**src/rtl/rf_pkg.sv**
```systemverilog
// Shared definitions for the 8x32 register file write path.
// Provides register file widths, write-source encodings and the queued write-back entry type.
package rf_pkg;

  localparam int unsigned RF_ADDR_W = 3;
  localparam int unsigned RF_DATA_W = 32;

  localparam logic SRC_ALU = 1'b0;
  localparam logic SRC_ID  = 1'b1;

  typedef struct packed {
    logic                 src;
    logic [RF_ADDR_W-1:0] addr;
    logic [RF_DATA_W-1:0] data;
  } wb_entry_t;

endpackage

```
**src/rtl/reg_writeback_ctrl_if.sv**
```systemverilog
// Write-back request channels (ALU and ID stage) plus the register file write port.
// master: pipeline/register-file side (drives requests, observes ready and w_*).
// slave : reg_writeback_ctrl side (accepts requests, drives ready and w_*).
interface reg_writeback_ctrl_if
  import rf_pkg::*;
#(
  parameter int unsigned ADDR_W = RF_ADDR_W,
  parameter int unsigned DATA_W = RF_DATA_W
);

  logic              alu_valid;
  logic              alu_ready;
  logic [ADDR_W-1:0] alu_addr;
  logic [DATA_W-1:0] alu_data;

  logic              id_valid;
  logic              id_ready;
  logic [ADDR_W-1:0] id_addr;
  logic [DATA_W-1:0] id_data;

  logic [ADDR_W-1:0] w_addr;
  logic              w_enable;
  logic              w_select;
  logic [DATA_W-1:0] w_alu;
  logic [DATA_W-1:0] w_id;

  modport master (
    output alu_valid, alu_addr, alu_data,
    output id_valid, id_addr, id_data,
    input  alu_ready, id_ready,
    input  w_addr, w_enable, w_select, w_alu, w_id
  );

  modport slave (
    input  alu_valid, alu_addr, alu_data,
    input  id_valid, id_addr, id_data,
    output alu_ready, id_ready,
    output w_addr, w_enable, w_select, w_alu, w_id
  );

endinterface

```
**src/rtl/wb_fifo.sv**
```systemverilog
// Circular buffer of write-back entries: up to two pushes (a older than b) and one pop per clock,
// plus a youngest-match lookup of two register addresses across all queued entries.
// Ports: clk, rst_n (sync, active-low); push_a/entry_a, push_b/entry_b; pop; head; count;
//        look_addr_0/1 -> hit_0/1, hit_data_0/1.
module wb_fifo
  import rf_pkg::*;
#(
  parameter  int unsigned DEPTH = 4,
  localparam int unsigned PTR_W = $clog2(DEPTH),
  localparam int unsigned CNT_W = $clog2(DEPTH) + 1
) (
  input  logic                 clk,
  input  logic                 rst_n,
  input  logic                 push_a,
  input  wb_entry_t            entry_a,
  input  logic                 push_b,
  input  wb_entry_t            entry_b,
  input  logic                 pop,
  output wb_entry_t            head,
  output logic [CNT_W-1:0]     count,
  input  logic [RF_ADDR_W-1:0] look_addr_0,
  input  logic [RF_ADDR_W-1:0] look_addr_1,
  output logic                 hit_0,
  output logic                 hit_1,
  output logic [RF_DATA_W-1:0] hit_data_0,
  output logic [RF_DATA_W-1:0] hit_data_1
);

  wb_entry_t        mem [DEPTH];
  logic [PTR_W-1:0] head_ptr;
  logic [PTR_W-1:0] tail_ptr;
  logic [PTR_W-1:0] look_idx;

  // Pointer and occupancy state; validity of a slot is implied by its age relative to head.
  always_ff @(posedge clk) begin
    if (!rst_n) begin
      head_ptr <= '0;
      tail_ptr <= '0;
      count    <= '0;
    end else begin
      if (pop) head_ptr <= head_ptr + PTR_W'(1);
      tail_ptr <= tail_ptr + PTR_W'(push_a) + PTR_W'(push_b);
      count    <= count + CNT_W'(push_a) + CNT_W'(push_b) - CNT_W'(pop);
    end
  end

  // Entry storage; entry_b lands behind entry_a when both push together.
  always_ff @(posedge clk) begin
    if (push_a) mem[tail_ptr] <= entry_a;
    if (push_a && push_b) mem[tail_ptr + PTR_W'(1)] <= entry_b;
    else if (push_b)      mem[tail_ptr] <= entry_b;
  end

  assign head = mem[head_ptr];

  // Walk oldest to youngest so the last match seen is the youngest.
  always_comb begin
    hit_0      = 1'b0;
    hit_1      = 1'b0;
    hit_data_0 = '0;
    hit_data_1 = '0;
    look_idx   = '0;
    for (int unsigned k = 0; k < DEPTH; k++) begin
      look_idx = head_ptr + PTR_W'(k);
      if (CNT_W'(k) < count) begin
        if (mem[look_idx].addr == look_addr_0) begin
          hit_0      = 1'b1;
          hit_data_0 = mem[look_idx].data;
        end
        if (mem[look_idx].addr == look_addr_1) begin
          hit_1      = 1'b1;
          hit_data_1 = mem[look_idx].data;
        end
      end
    end
  end

endmodule

```
**src/rtl/reg_writeback_ctrl.sv**
```systemverilog
// Write-side front end of the 8x32 register file. Accepts ALU and ID write-back requests,
// queues them in program order and commits the head entry to the register file every clock.
// Ports: clk, rst_n (sync, active-low); bus (slave: alu_*/id_* handshakes, w_* write port);
//        r_addr_0/1 -> pend_0/1, fwd_val_0/1 pending-write lookup; count (queued entries).
module reg_writeback_ctrl
  import rf_pkg::*;
#(
  parameter  int unsigned DATA_W     = RF_DATA_W,
  parameter  int unsigned ADDR_W     = RF_ADDR_W,
  parameter  int unsigned FIFO_DEPTH = 4,
  localparam int unsigned CNT_W      = $clog2(FIFO_DEPTH) + 1
) (
  input  logic                 clk,
  input  logic                 rst_n,
  reg_writeback_ctrl_if.slave  bus,
  input  logic [ADDR_W-1:0]    r_addr_0,
  input  logic [ADDR_W-1:0]    r_addr_1,
  output logic                 pend_0,
  output logic                 pend_1,
  output logic [DATA_W-1:0]    fwd_val_0,
  output logic [DATA_W-1:0]    fwd_val_1,
  output logic [CNT_W-1:0]     count
);

  localparam logic [CNT_W-1:0] DEPTH_CNT = CNT_W'(FIFO_DEPTH);

  logic                 push_alu;
  logic                 push_id;
  logic                 pop;
  wb_entry_t            entry_alu;
  wb_entry_t            entry_id;
  wb_entry_t            head;
  logic                 hit_0;
  logic                 hit_1;
  logic [RF_DATA_W-1:0] hit_data_0;
  logic [RF_DATA_W-1:0] hit_data_1;

  // Readiness looks only at registered occupancy; the ID slot is counted after a pending ALU request.
  assign bus.alu_ready = rst_n && (count < DEPTH_CNT);
  assign bus.id_ready  = rst_n && ((count + CNT_W'(bus.alu_valid)) < DEPTH_CNT);

  assign push_alu = bus.alu_valid && bus.alu_ready;
  assign push_id  = bus.id_valid  && bus.id_ready;
  assign pop      = rst_n && (count != '0);

  assign entry_alu = '{src: SRC_ALU, addr: RF_ADDR_W'(bus.alu_addr), data: RF_DATA_W'(bus.alu_data)};
  assign entry_id  = '{src: SRC_ID,  addr: RF_ADDR_W'(bus.id_addr),  data: RF_DATA_W'(bus.id_data)};

  // ALU goes in the older slot: its instruction precedes the one in ID.
  wb_fifo #(
    .DEPTH (FIFO_DEPTH)
  ) u_fifo (
    .clk         (clk),
    .rst_n       (rst_n),
    .push_a      (push_alu),
    .entry_a     (entry_alu),
    .push_b      (push_id),
    .entry_b     (entry_id),
    .pop         (pop),
    .head        (head),
    .count       (count),
    .look_addr_0 (RF_ADDR_W'(r_addr_0)),
    .look_addr_1 (RF_ADDR_W'(r_addr_1)),
    .hit_0       (hit_0),
    .hit_1       (hit_1),
    .hit_data_0  (hit_data_0),
    .hit_data_1  (hit_data_1)
  );

  // Head entry drives the write port; everything is zero when nothing commits.
  assign bus.w_enable = pop;
  assign bus.w_addr   = pop ? ADDR_W'(head.addr) : '0;
  assign bus.w_select = pop ? head.src : SRC_ALU;
  assign bus.w_alu    = pop ? DATA_W'(head.data) : '0;
  assign bus.w_id     = pop ? DATA_W'(head.data) : '0;

  assign pend_0    = rst_n && hit_0;
  assign pend_1    = rst_n && hit_1;
  assign fwd_val_0 = pend_0 ? DATA_W'(hit_data_0) : '0;
  assign fwd_val_1 = pend_1 ? DATA_W'(hit_data_1) : '0;

endmodule

```
**src/flat_wrapper.sv**
```systemverilog
// flat-port wrapper written by rule: the top's interface ports become plain ports
module reg_writeback_ctrl_flat import rf_pkg::*;
#(
  parameter  int unsigned DATA_W     = RF_DATA_W,
  parameter  int unsigned ADDR_W     = RF_ADDR_W,
  parameter  int unsigned FIFO_DEPTH = 4,
  localparam int unsigned CNT_W      = $clog2(FIFO_DEPTH) + 1
)
  (clk, rst_n, r_addr_0, r_addr_1, pend_0, pend_1, fwd_val_0, fwd_val_1, count, bus_alu_valid, bus_alu_addr, bus_alu_data, bus_id_valid, bus_id_addr, bus_id_data, bus_alu_ready, bus_id_ready, bus_w_addr, bus_w_enable, bus_w_select, bus_w_alu, bus_w_id);
  reg_writeback_ctrl_if #(.ADDR_W(ADDR_W), .DATA_W(DATA_W)) bus_i ();
  input  logic clk;
  input  logic rst_n;
  input  logic [ADDR_W-1:0] r_addr_0;
  input  logic [ADDR_W-1:0] r_addr_1;
  output logic pend_0;
  output logic pend_1;
  output logic [DATA_W-1:0] fwd_val_0;
  output logic [DATA_W-1:0] fwd_val_1;
  output logic [CNT_W-1:0] count;
  input wire logic [$bits(bus_i.alu_valid)-1:0] bus_alu_valid;
  input wire logic [$bits(bus_i.alu_addr)-1:0] bus_alu_addr;
  input wire logic [$bits(bus_i.alu_data)-1:0] bus_alu_data;
  input wire logic [$bits(bus_i.id_valid)-1:0] bus_id_valid;
  input wire logic [$bits(bus_i.id_addr)-1:0] bus_id_addr;
  input wire logic [$bits(bus_i.id_data)-1:0] bus_id_data;
  output wire logic [$bits(bus_i.alu_ready)-1:0] bus_alu_ready;
  output wire logic [$bits(bus_i.id_ready)-1:0] bus_id_ready;
  output wire logic [$bits(bus_i.w_addr)-1:0] bus_w_addr;
  output wire logic [$bits(bus_i.w_enable)-1:0] bus_w_enable;
  output wire logic [$bits(bus_i.w_select)-1:0] bus_w_select;
  output wire logic [$bits(bus_i.w_alu)-1:0] bus_w_alu;
  output wire logic [$bits(bus_i.w_id)-1:0] bus_w_id;
  assign bus_i.alu_valid = bus_alu_valid;
  assign bus_i.alu_addr = bus_alu_addr;
  assign bus_i.alu_data = bus_alu_data;
  assign bus_i.id_valid = bus_id_valid;
  assign bus_i.id_addr = bus_id_addr;
  assign bus_i.id_data = bus_id_data;
  assign bus_alu_ready = bus_i.alu_ready;
  assign bus_id_ready = bus_i.id_ready;
  assign bus_w_addr = bus_i.w_addr;
  assign bus_w_enable = bus_i.w_enable;
  assign bus_w_select = bus_i.w_select;
  assign bus_w_alu = bus_i.w_alu;
  assign bus_w_id = bus_i.w_id;
  reg_writeback_ctrl #(.DATA_W(DATA_W), .ADDR_W(ADDR_W), .FIFO_DEPTH(FIFO_DEPTH)) u_core (.clk(clk), .rst_n(rst_n), .bus(bus_i), .r_addr_0(r_addr_0), .r_addr_1(r_addr_1), .pend_0(pend_0), .pend_1(pend_1), .fwd_val_0(fwd_val_0), .fwd_val_1(fwd_val_1), .count(count));
endmodule
```
**config.mk**
```make
export PLATFORM = ihp-sg13g2
export DESIGN_NAME = reg_writeback_ctrl_flat
export DESIGN_NICKNAME = d
export VERILOG_FILES = /design/src/rtl/rf_pkg.sv /design/src/rtl/reg_writeback_ctrl_if.sv /design/src/rtl/wb_fifo.sv /design/src/rtl/reg_writeback_ctrl.sv /design/src/flat_wrapper.sv
export SDC_FILE = /design/constraint.sdc
export NUM_CORES = 1
export LEC_CHECK = 0
export ABC_CLOCK_PERIOD_IN_PS = 3900
export BUFFER_PORTS_ARGS = -buffer_cell sg13g2_buf_2
export CELL_PAD_IN_SITES_DETAIL_PLACEMENT = 1
export CELL_PAD_IN_SITES_GLOBAL_PLACEMENT = 1
export CORE_ASPECT_RATIO = 0.8
export CORE_UTILIZATION = 35
export DETAILED_ROUTE_END_ITERATION = 10
export HOLD_SLACK_MARGIN = 0.06
export MAX_ROUTING_LAYER = Metal4
export PLACE_DENSITY_LB_ADDON = 0.12
export REMOVE_ABC_BUFFERS = 1
export SKIP_LAST_GASP = 1
export SLEW_MARGIN = 20
export SYNTH_ARGS = -nofsm -noshare
export SYNTH_HDL_FRONTEND = slang
export SYNTH_SLANG_ARGS = --single-unit
```
**constraint.sdc**
```tcl
create_clock -name clk -period 3.9 [get_ports clk]
set_clock_uncertainty 0.05 [all_clocks]
set_input_delay 0.195 -clock clk [delete_from_list [all_inputs] [get_ports clk]]
set_output_delay 0.195 -clock clk [all_outputs]
set_load 0.03 [all_outputs]
```
* Yosys cells after proc, flatten, opt, wreduce, memory -nomap -nowiden
Memory sizes are Yosys's and may differ from the RTL's. A register that Yosys moved wholly into a read port is not among the register bits.
Index checks and enable logic that the tools add are counted.
** Word-level totals
- Register bits :: 7
- Bits in latches :: 0
- Bits in writable memories :: 144
- Bits in read-only memories :: 0
- Input port bits :: 80
- Output and inout bits :: 140
- Logic and storage cells :: 85
- Memories kept :: 1
** Cells by class
- Add/subtract/negate cells :: 10
- Multiply operators :: 0
- Div/mod/pow operators :: 0
- $lt $le $gt $ge :: 6
- Eq/ne operators :: 8
- Shifts and indexed selects :: 0
- Multiplexer cells :: 47
- Bitwise gates (word level) :: 1
- Reduce and logical (&&, ||, !) cells :: 9
** Memories
- u_core.u_fifo.mem :: depth 4, width 36, rd ports 4, clocked after memory_dff 1, wr ports 2, line wb_fifo.sv:29 : wb_entry_t mem [DEPTH];
** Operators by type and width (count)
- 2-to-1 mux 32 bit :: 19
- 2-to-1 mux 36 bit :: 1
- equality test 3 bit :: 8
- 2-to-1 mux 1 bit :: 24
- adder 3 x 1 -> 3 bit :: 3
- logical AND 1 bit :: 8
- < comparator 1 x 3 -> 1 bit, first input constant :: 2
- < comparator 2 x 3 -> 1 bit, first input constant :: 2
- < comparator 3 bit, second input constant :: 2
- adder 2 x 1 -> 2 bit :: 2
- adder 2 x 1 -> 2 bit, second input constant :: 2
- adder 2 bit, second input constant :: 2
- 2-to-1 mux 2 bit :: 2
- 2-to-1 mux 3 bit :: 1
- nonzero test 3 bit :: 1
- subtractor 3 x 1 -> 3 bit :: 1
- bitwise OR 1 bit :: 1

* Longest topological paths before layout
Gate-level depths: netlist of the first run.
- Depth after elaboration :: 11
- Depth in mapped cells :: 11
- Mapped depth without buffers :: 6

* By module
Synthesis of the first run repeated with hierarchy kept, for this count alone.
** Unflattened totals
- Cells, all modules :: 1697
- Area total of the unflattened synthesis :: 25571.7 sq um
** Modules (own cells, without submodules)
- wb_fifo :: instances 1, cells an instance 1541, area an instance 23958.7 sq um, sequential area each 7495.3 sq um
- reg_writeback_ctrl :: instances 1, cells an instance 156, area an instance 1613.0 sq um, sequential area each 0.0 sq um

* Worst setup path after synthesis of the first run
Ideal clock, no wire load.
- Path type :: reg-to-output
- Start point :: register u_core.u_fifo.head_ptr[0]
- End point :: output fwd_val_0[10]
- Data arrival time :: 1622 ps
- Data required time :: 3655 ps
- Path slack :: 2033 ps
- Stages on the path, launching flop included :: 11
- Path buffers :: 4
- Cell sequence :: dfrbpq_1 > buf_16 > mux4_1 > xnor2_1 > and4_1 > buf_8 > nor4_2 > buf_8 > buf_16 > a221oi_1 > a221oi_1
** Between the ends
- Word-level cells in the longest chain between the ends :: 11
- Elaborated cells between the ends (all ways) :: 21
- Classes of those cells :: add/sub: 3; eq/ne: 3; mux: 13; reduce/logical: 1; memory: 1
** Ends and longest elaborated chain
- start, declared :: line wb_fifo.sv:30 : logic [PTR_W-1:0] head_ptr;
- start signal, assigned :: line wb_fifo.sv:41 : if (pop) head_ptr <= head_ptr + PTR_W'(1);
- adder 2 x 1 -> 2 bit :: line wb_fifo.sv:64 : look_idx = head_ptr + PTR_W'(k);
- memory read (4 x 36 bit) *
- equality test 3 bit :: line wb_fifo.sv:66 : if (mem[look_idx].addr == look_addr_0) begin
- 2-to-1 mux 1 bit :: line wb_fifo.sv:66
- 2-to-1 mux 1 bit :: line wb_fifo.sv:65 : if (CNT_W'(k) < count) begin
- 2-to-1 mux 1 bit :: line wb_fifo.sv:66
- 2-to-1 mux 1 bit :: line wb_fifo.sv:65
- 2-to-1 mux 1 bit :: line wb_fifo.sv:66
- 2-to-1 mux 1 bit :: line wb_fifo.sv:65
- logical AND 1 bit :: line reg_writeback_ctrl.sv:77 : assign pend_0 = rst_n && hit_0;
- 2-to-1 mux 32 bit * :: line reg_writeback_ctrl.sv:79 : assign fwd_val_0 = pend_0 ? DATA_W'(hit_data_0) : '0;
- end, declared :: line flat_wrapper.sv:17 : output logic [DATA_W-1:0] fwd_val_0;
Every way passes the cells marked *; elsewhere a longest branch is shown, timed or not.

* Worst setup path in the final report of the first run
- Start point :: register u_core.u_fifo.head_ptr[0]
- End point :: output fwd_val_1[20]
** Between the ends
- Word-level cells in the longest chain between the ends :: 11
- Elaborated cells between the ends (all ways) :: 21
- Classes of those cells :: add/sub: 3; eq/ne: 3; mux: 13; reduce/logical: 1; memory: 1
** Ends and longest elaborated chain
- adder 2 x 1 -> 2 bit :: line wb_fifo.sv:64
- memory read (4 x 36 bit) *
- equality test 3 bit :: line wb_fifo.sv:70 : if (mem[look_idx].addr == look_addr_1) begin
- 2-to-1 mux 1 bit :: line wb_fifo.sv:70
- 2-to-1 mux 1 bit :: line wb_fifo.sv:65
- 2-to-1 mux 1 bit :: line wb_fifo.sv:70
- 2-to-1 mux 1 bit :: line wb_fifo.sv:65
- 2-to-1 mux 1 bit :: line wb_fifo.sv:70
- 2-to-1 mux 1 bit :: line wb_fifo.sv:65
- logical AND 1 bit :: line reg_writeback_ctrl.sv:78 : assign pend_1 = rst_n && hit_1;
- 2-to-1 mux 32 bit * :: line reg_writeback_ctrl.sv:80 : assign fwd_val_1 = pend_1 ? DATA_W'(hit_data_1) : '0;
- end, declared :: line flat_wrapper.sv:18 : output logic [DATA_W-1:0] fwd_val_1;
Marks and branches as above.

==> metrics.txt, run 1 <==
GRT Total Usage 15.0%; Max Cap Viol 0; area grow syn2layout 20.3%; tap cells 0; Least-Margin Pin Slew 0.897 ns; full die area 0.0909 mm2; Compound-Gate Fraction of Synth Area 21.1%; failing checks fanout limit; hold crit path type primary input to flip-flop; worst path required time 3.65 ns; Synthesis Warnings 1; vias in the first global route 14700; CTS tree done; antenna violations before repair 1; Pre-Repair DR Iteration Count 5; Hold Fails Final Rpt 0; largest net degree at the start of global routing 17; largest family of logic cells by synthesized area compound AO/OA/AOI/OAI gates; Netlist cell types 37; placement-stage cell area 0.0263 mm2; WP data arrival 2.95 ns; Period minus WS final 3.20 ns; Filler Cell Count 4880; Clock Latency Late Sink 0.30 ns; crit path capture type output port; Cell Area, Synth 0.0248 mm2; wire per inst 36.9 um; FMAX 313 MHz; TritonCTS Buffers 49; Die Y 273 um; routed vias/inst 6.55; top_reg_cell synth dfrbpq_1; simple-gate share of the synthesized area 11.4%; Routed Antenna Nets 0; startpoint types flip-flop; DR iter-0 viols 774; max-fanout violation count 2; Worst-path clk slew 0.02 ns; H-tree levels 5; Post-CTS Resized 0; via count 13500; Yosys reg bits 153; num rows 62; maximum VDD drop 3.14 mV; status complete, but fails checks; Cells after Synth 1574; Synth top cells by count o21ai_1 (208), inv_1 (176), dfrbpq_1 (153); clk buf depth 3; share of the synthesized area in the top cell type 30.2%; mux share of post-synthesis cell area 19.0%; unrepaired setup endpoints after global routing false; DP Wirelength 61000 um; DRC 0; slew margin rel. 64.2%; die width 333 um; top cells by area, synth dfrbpq_1 (30%), mux4_1 (12%), o21ai_1 (7.6%); Setup violations, final 0; Static Leak 2490 nW; Synth area leader dfrbpq_1; final instance area 0.0298 mm2; Starting Density 35.6%; Port Buffers 219; CTS Root Cell buf_16; kind of critical path flip-flop to output port; TritonCTS sink count 153; total grt overflow 0; IO Pins 220; Synth Area per Inst 15.8 um2; first-pass GRT wire length 112000 um; Core ar. 0.0696 mm2; Final #Nets 2130; final cycle utilization of the critical path 81.9%; final max-slew violation count 0; post-synthesis xor/xnor area fraction 1.81%; share of cells above drive strength 1 13.8%; leading cell type by number of instances after synthesis o21ai_1; Power per Cell Area 310 mW/mm2; register area share after synthesis 30.2%; routed wire length 76100 um; gp weighted congestion 0.662; footprint of the multi-input gates 0.0132 mm2; setup_tns 0 ns; register area 0.00750 mm2; Crit Path Max Fanout 8
## state kept, by name, indices dropped and copies added (netlist names), named ones only
register	count
u_core.u_fifo.mem	144
u_core.u_fifo.tail_ptr	2
u_core.u_fifo.count	3
u_core.u_fifo.head_ptr	2
## through the flow
step	instances	power, mW	hold WS [ns]	setup WS [ns]	utilization (%)
6_report	2063	9.26	0.0872	0.705	42.9
5_1_grt	2063	9.70	0.0692	0.512	42.9
4_1_cts	2055	9.25	0.0629	0.691	42.8
3_5_place_dp	1920	6.67	0.234	1.05	37.7
3_3_place_gp	1920	6.58	0.226	1.09	37.7
2_1_floorplan	1504	5.95	0.211	-0.951	-
## worst paths after layout
path,slack (ns),end,depth (start not counted),from
min,0.09,u_core.u_fifo.mem[0][30]$_DFFE_PP_,3,bus_id_data[30]
max,0.70,fwd_val_1[20],11,u_core.u_fifo.head_ptr[0]$_SDFFE_PN0P_
min reg2reg,0.23,u_core.u_fifo.mem[1][35]$_SDFFE_PP1P_,2,u_core.u_fifo.mem[1][35]$_SDFFE_PP1P_
max reg2reg,1.03,u_core.u_fifo.mem[2][32]$_DFFE_PP_,9,u_core.u_fifo.count[0]$_SDFF_PN0_
## report_power, final
group	total, mW	internal, mW	switching (mW)
combinational	3.30	1.56	1.74
clock	2.50	1.82	0.679
sequential	3.46	3.00	0.457
## cell families after synthesis
group           count (synthesis)
mux                           175
other cells                     1
compound gates                490
flops                         153
buf+inv                       400
xor+xnor                       31
simple gates                  324
## critical path: stages, from the launching register on
cell	delay, ns
dfrbpq_1	0.28
buf_2	0.23
buf_1	0.26
mux4_1	0.32
xnor2_1	0.12
nand4_1	0.59
buf_1	0.26
buf_1	0.20
o21ai_1	0.08
o21ai_1	0.11
and2_1	0.10
buf_2	0.11
## per-layer routing
layer	wire length, um	track usage [%]
Metal4	2370	0.493
Metal2	38200	25.0
Metal3	35600	18.3
Metal5	0	-
## what timing repair did
| item | 4_1_cts | 5_1_grt |
|---|---|---|
| setup buffers | 0 | 0 |
| hold buffers | 79 | 0 |
| hold endpoints to repair | 98 | 0 |
## final cells by class
cell class / count / area share (%)
inverters: 178 / 3.27
clock inverters: 7 / 0.128
clock buffers: 49 / 7.45
tie cells: 153 / 3.72
flip-flops and latches: 153 / 25.1
diodes: 8 / 0.146
multi-input cells: 1020 / 44.4
repair buffers: 495 / 15.8
## layout by cell type (no fill, tap or decap), drive strengths merged, types with 79 or more instances in the layout
cell         instances
mux2                98
tiehi              153
a221oi              96
inv                185
dlygate4sd3         79
nand2              137
buf                465
a22oi              141
o21ai              208
dfrbpq             153
(Power assumes the default switching activity.)
==> run 2, diff against run 1 <==
- ABC_AREA: default -> 1
- ABC_CLOCK_PERIOD_IN_PS: 3900 -> 2900
- clock period: 3.9 -> 2.9 ns (I/O delays scaled with it)
==> run 2 against run 1 <==
Against the previous run:
- first-iteration DRC count grew 35%
- largest power group is now combinational logic
- the flow still finishes with violations (fanout limit)
- largest cell class unchanged
- sequential share of layout area shrank 3.0 points
- via count grew 32%
- critical path type unchanged
- critical path depth grew 1
==> metrics.txt, run 2 <==
pre-CTS setup slack 0.286 ns (-0.767 ns); NetSw 7.29 mW (+150%); CTS Root Cell buf_16; full die area 0.103 mm2 (+14%); routed wire length 95300 um (+25%); routed vias/inst 5.83 (-11%); Period minus WS final 2.66 ns; RR Endpoint u_core.u_fifo.mem[1][22]$_DFFE_PP_; Cell Area, Synth 0.0287 mm2 (+16%); hold crit path type primary input to flip-flop; Metal3 routed wirelength 44200 um (+24%); Yosys reg bits 153 (unchanged); Synth area leader dfrbpq_1; Cells after Synth 2614 (+66%); Worst-path clk slew 0.02 ns (about the same); Synthesis Warnings 1 (unchanged); final max-slew violation count 0 (unchanged); kind of critical path flip-flop to output port; Reg2Reg Depth 11 (+2); TritonCTS sink count 153 (unchanged); max-fanout violation count 1 (-1); FMAX 376 MHz; Net Sw Frac 42.3% (+11 points); vias in the first global route 18600 (+27%); Synth Area per Inst 11.0 um2 (-30%); setup slack, reg-to-reg 0.61 ns (-0.42 ns); antenna violations before repair 0 (-1); Netlist cell types 28 (-24%); crit path capture type output port; Most flops, register u_core.u_fifo.mem; final cycle utilization of the critical path 91.8%; GRT Total Usage 16.3% (+1.4 points); first-pass GRT wire length 140000 um (+26%); Filler Cell Count 6351 (+30%); Synth top cells by count nand2_1 (864), o21ai_1 (239), inv_1 (226); DRC 0 (unchanged); footprint of the multi-input gates 0.0168 mm2 (+27%); Crit Path Max Fanout 8 (unchanged); Setup violations, final 0 (unchanged); commonest non-fill, non-tap cell in the layout nand2_1; num rows 67 (+8.1%); Diodes inserted 0 (-8); DR WL Metal4 2910 um (+23%); top cells by area, synth dfrbpq_1 (26%), nand2_1 (22%), o21ai_1 (7.6%); Comb pwr share 52.7% (+17 points); failing checks fanout limit; area grow syn2layout 17.8%; WP data arrival 2.47 ns (-0.48 ns); maximum VDD drop 12.5 mV (+300%); Regs by FF count u_core.u_fifo.mem: 144 flops, u_core.u_fifo.count: 3 flops; total grt overflow 0 (unchanged); Pre-Repair DR Iteration Count 5 (unchanged); Least-Margin Pin Slew 0.558 ns (-0.339 ns); CP startpoint u_core.u_fifo.head_ptr[1]$_SDFFE_PN0P_; Setup crit end fwd_val_0[24]; most frequent cells in the layout nand2_1 (863), buf_2 (252), buf_1 (245), o21ai_1 (239), inv_1 (233); CTS tree done; largest net degree at the start of global routing 17 (unchanged); Static Leak 2800 nW (+12%); Power per Cell Area 510 mW/mm2 (+64%); die width 355 um (+6.8%); fin util 41.8% (-1.1 points); DRT Metal2 WL 48100 um (+26%); leading cell type by number of instances after synthesis nand2_1; sequential share of power 27.6% (-9.7 points); status complete, but fails checks; clock share of power 19.7% (-7.3 points); Starting Density 35.5% (-0.16 points); register area share after synthesis 26.1% (-4.1 points); clk buf depth 3 (unchanged); top_reg_cell synth dfrbpq_1; Max Cap Viol 0 (unchanged); Routed Antenna Nets 0 (unchanged); startpoint types flip-flop; Largest register FFs 144 (unchanged); H-tree levels 5 (unchanged); slew margin rel. 77.7% (+14 points); Die Y 291 um (+6.6%); gp weighted congestion 0.642 (-3.0%); FF-to-FF Start u_core.u_fifo.count[0]$_SDFF_PN0_; DR iter-0 viols 1043 (+35%); Clock Latency Late Sink 0.31 ns (about the same); tap cells 0 (unchanged); Core ar. 0.0810 mm2 (+16%); unrepaired setup endpoints after global routing true; Hold Fails Final Rpt 0 (unchanged); setup slack after layout 0.237 ns (-0.468 ns); Final #Nets 3136 (+47%); TritonCTS Buffers 49 (unchanged); share of the synthesized area in the top cell type 26.1% (-4.1 points); internal power 9.95 mW (+56%); share of cells above drive strength 1 12.2% (-1.6 points); wire per inst 31.1 um (-16%); Port Buffers 219 (unchanged); DP Wirelength 78000 um (+28%); register area 0.00750 mm2 (about the same); via count 17800 (+32%); worst path required time 2.71 ns (-0.94 ns); IO Pins 220 (unchanged)
-- run 2: logic make-up after synthesis --
kind of cell / Yosys count / synth area share (%)
compound gates: 553 / 18.9
xor+xnor: 21 / 1.06
buf+inv: 539 / 15.5
flops: 153 / 26.1
mux: 64 / 4.04
other cells: 1 / 0.0253
simple gates: 1283 / 34.4
-- run 2: what timing repair did --
| item | 4_1_cts | 5_1_grt |
|---|---|---|
| pin swaps | 0 | 5 |
| endpoints found under the setup margin | 13 | 58 |
| setup buffers | 2 | 8 |
| gates resized for setup | 3 | 20 |
| endpoints found under the hold margin | 137 | 0 |
| hold buffers | 35 | 0 |
-- run 2: worst min path at each step --
stage	startpoint	end	cells after the start
final	bus_alu_valid	u_core.u_fifo.tail_ptr[0]$_SDFF_PN0_	4
after global routing	bus_alu_valid	u_core.u_fifo.tail_ptr[0]$_SDFF_PN0_	4
after CTS	bus_alu_valid	u_core.u_fifo.tail_ptr[0]$_SDFF_PN0_	4
after detailed placement	u_core.u_fifo.mem[1][13]$_DFFE_PP_	u_core.u_fifo.mem[1][13]$_DFFE_PP_	2
after global placement	u_core.u_fifo.mem[1][12]$_DFFE_PP_	u_core.u_fifo.mem[1][12]$_DFFE_PP_	2
after floorplan	rst_n	u_core.u_fifo.count[2]$_SDFF_PN0_	2
-- run 2: layout make-up --
cell class                      instances  share of cell area, %
Multi-Input combinational cell       1921                   49.6
Inverter                              232                   3.80
Timing Repair Buffer                  546                   14.5
Tie cell                              153                   3.28
Sequential cell                       153                   22.2
Clock inverter                          7                  0.113
Clock buffer                           49                   6.57
-- run 2: through the flow --
| step | setup TNS [ns] | cells | power, mW | cell area [um2] | hold slack (ns) |
|---|---|---|---|---|---|
| 5_1_grt | -0.0426 | 3061 | 18.4 | 33800 | 0.119 |
| 3_3_place_gp | 0 | 2960 | 13.4 | 30800 | 0.230 |
| 2_1_floorplan | -227.88 | 2459 | 11.0 | 26700 | 0.185 |
| 4_1_cts | 0 | 3053 | 17.1 | 33700 | 0.101 |
| 6_report | 0 | 3061 | 17.2 | 33800 | 0.144 |
| 3_5_place_dp | 0 | 2960 | 13.6 | 30800 | 0.234 |
-- run 2: worst max-delay path, cell delays in order (launching register included) --
cell and delay (ns):
dfrbpq_1 0.19, buf_1 0.20, buf_1 0.23, buf_1 0.25
buf_1 0.22, buf_1 0.17, buf_1 0.19, a22oi_1 0.09
inv_1 0.10, a21oi_1 0.09, nor2b_1 0.08, nor2_1 0.17
buf_2 0.17
-- run 2: metal layers --
layer | vias up | track usage [%] | part of all wire, %
Metal1 | 9138 | - | -
Metal2 | 8295 | 28.0 | 51
Metal3 | 405 | 19.9 | 46
Metal4 | 0 | 0.202 | 3.1
Metal5 | - | - | 0
-- run 2: power groups by stage --
stage / Combinational, mW / Clock, mW / Sequential [mW]
after floorplan: 6.23 / 0 / 4.76
after global placement: 8.63 / 0 / 4.76
after detailed placement: 8.86 / 0 / 4.78
after CTS: 8.95 / 3.42 / 4.77
after global routing: 10.0 / 3.53 / 4.86
final: 9.08 / 3.40 / 4.76
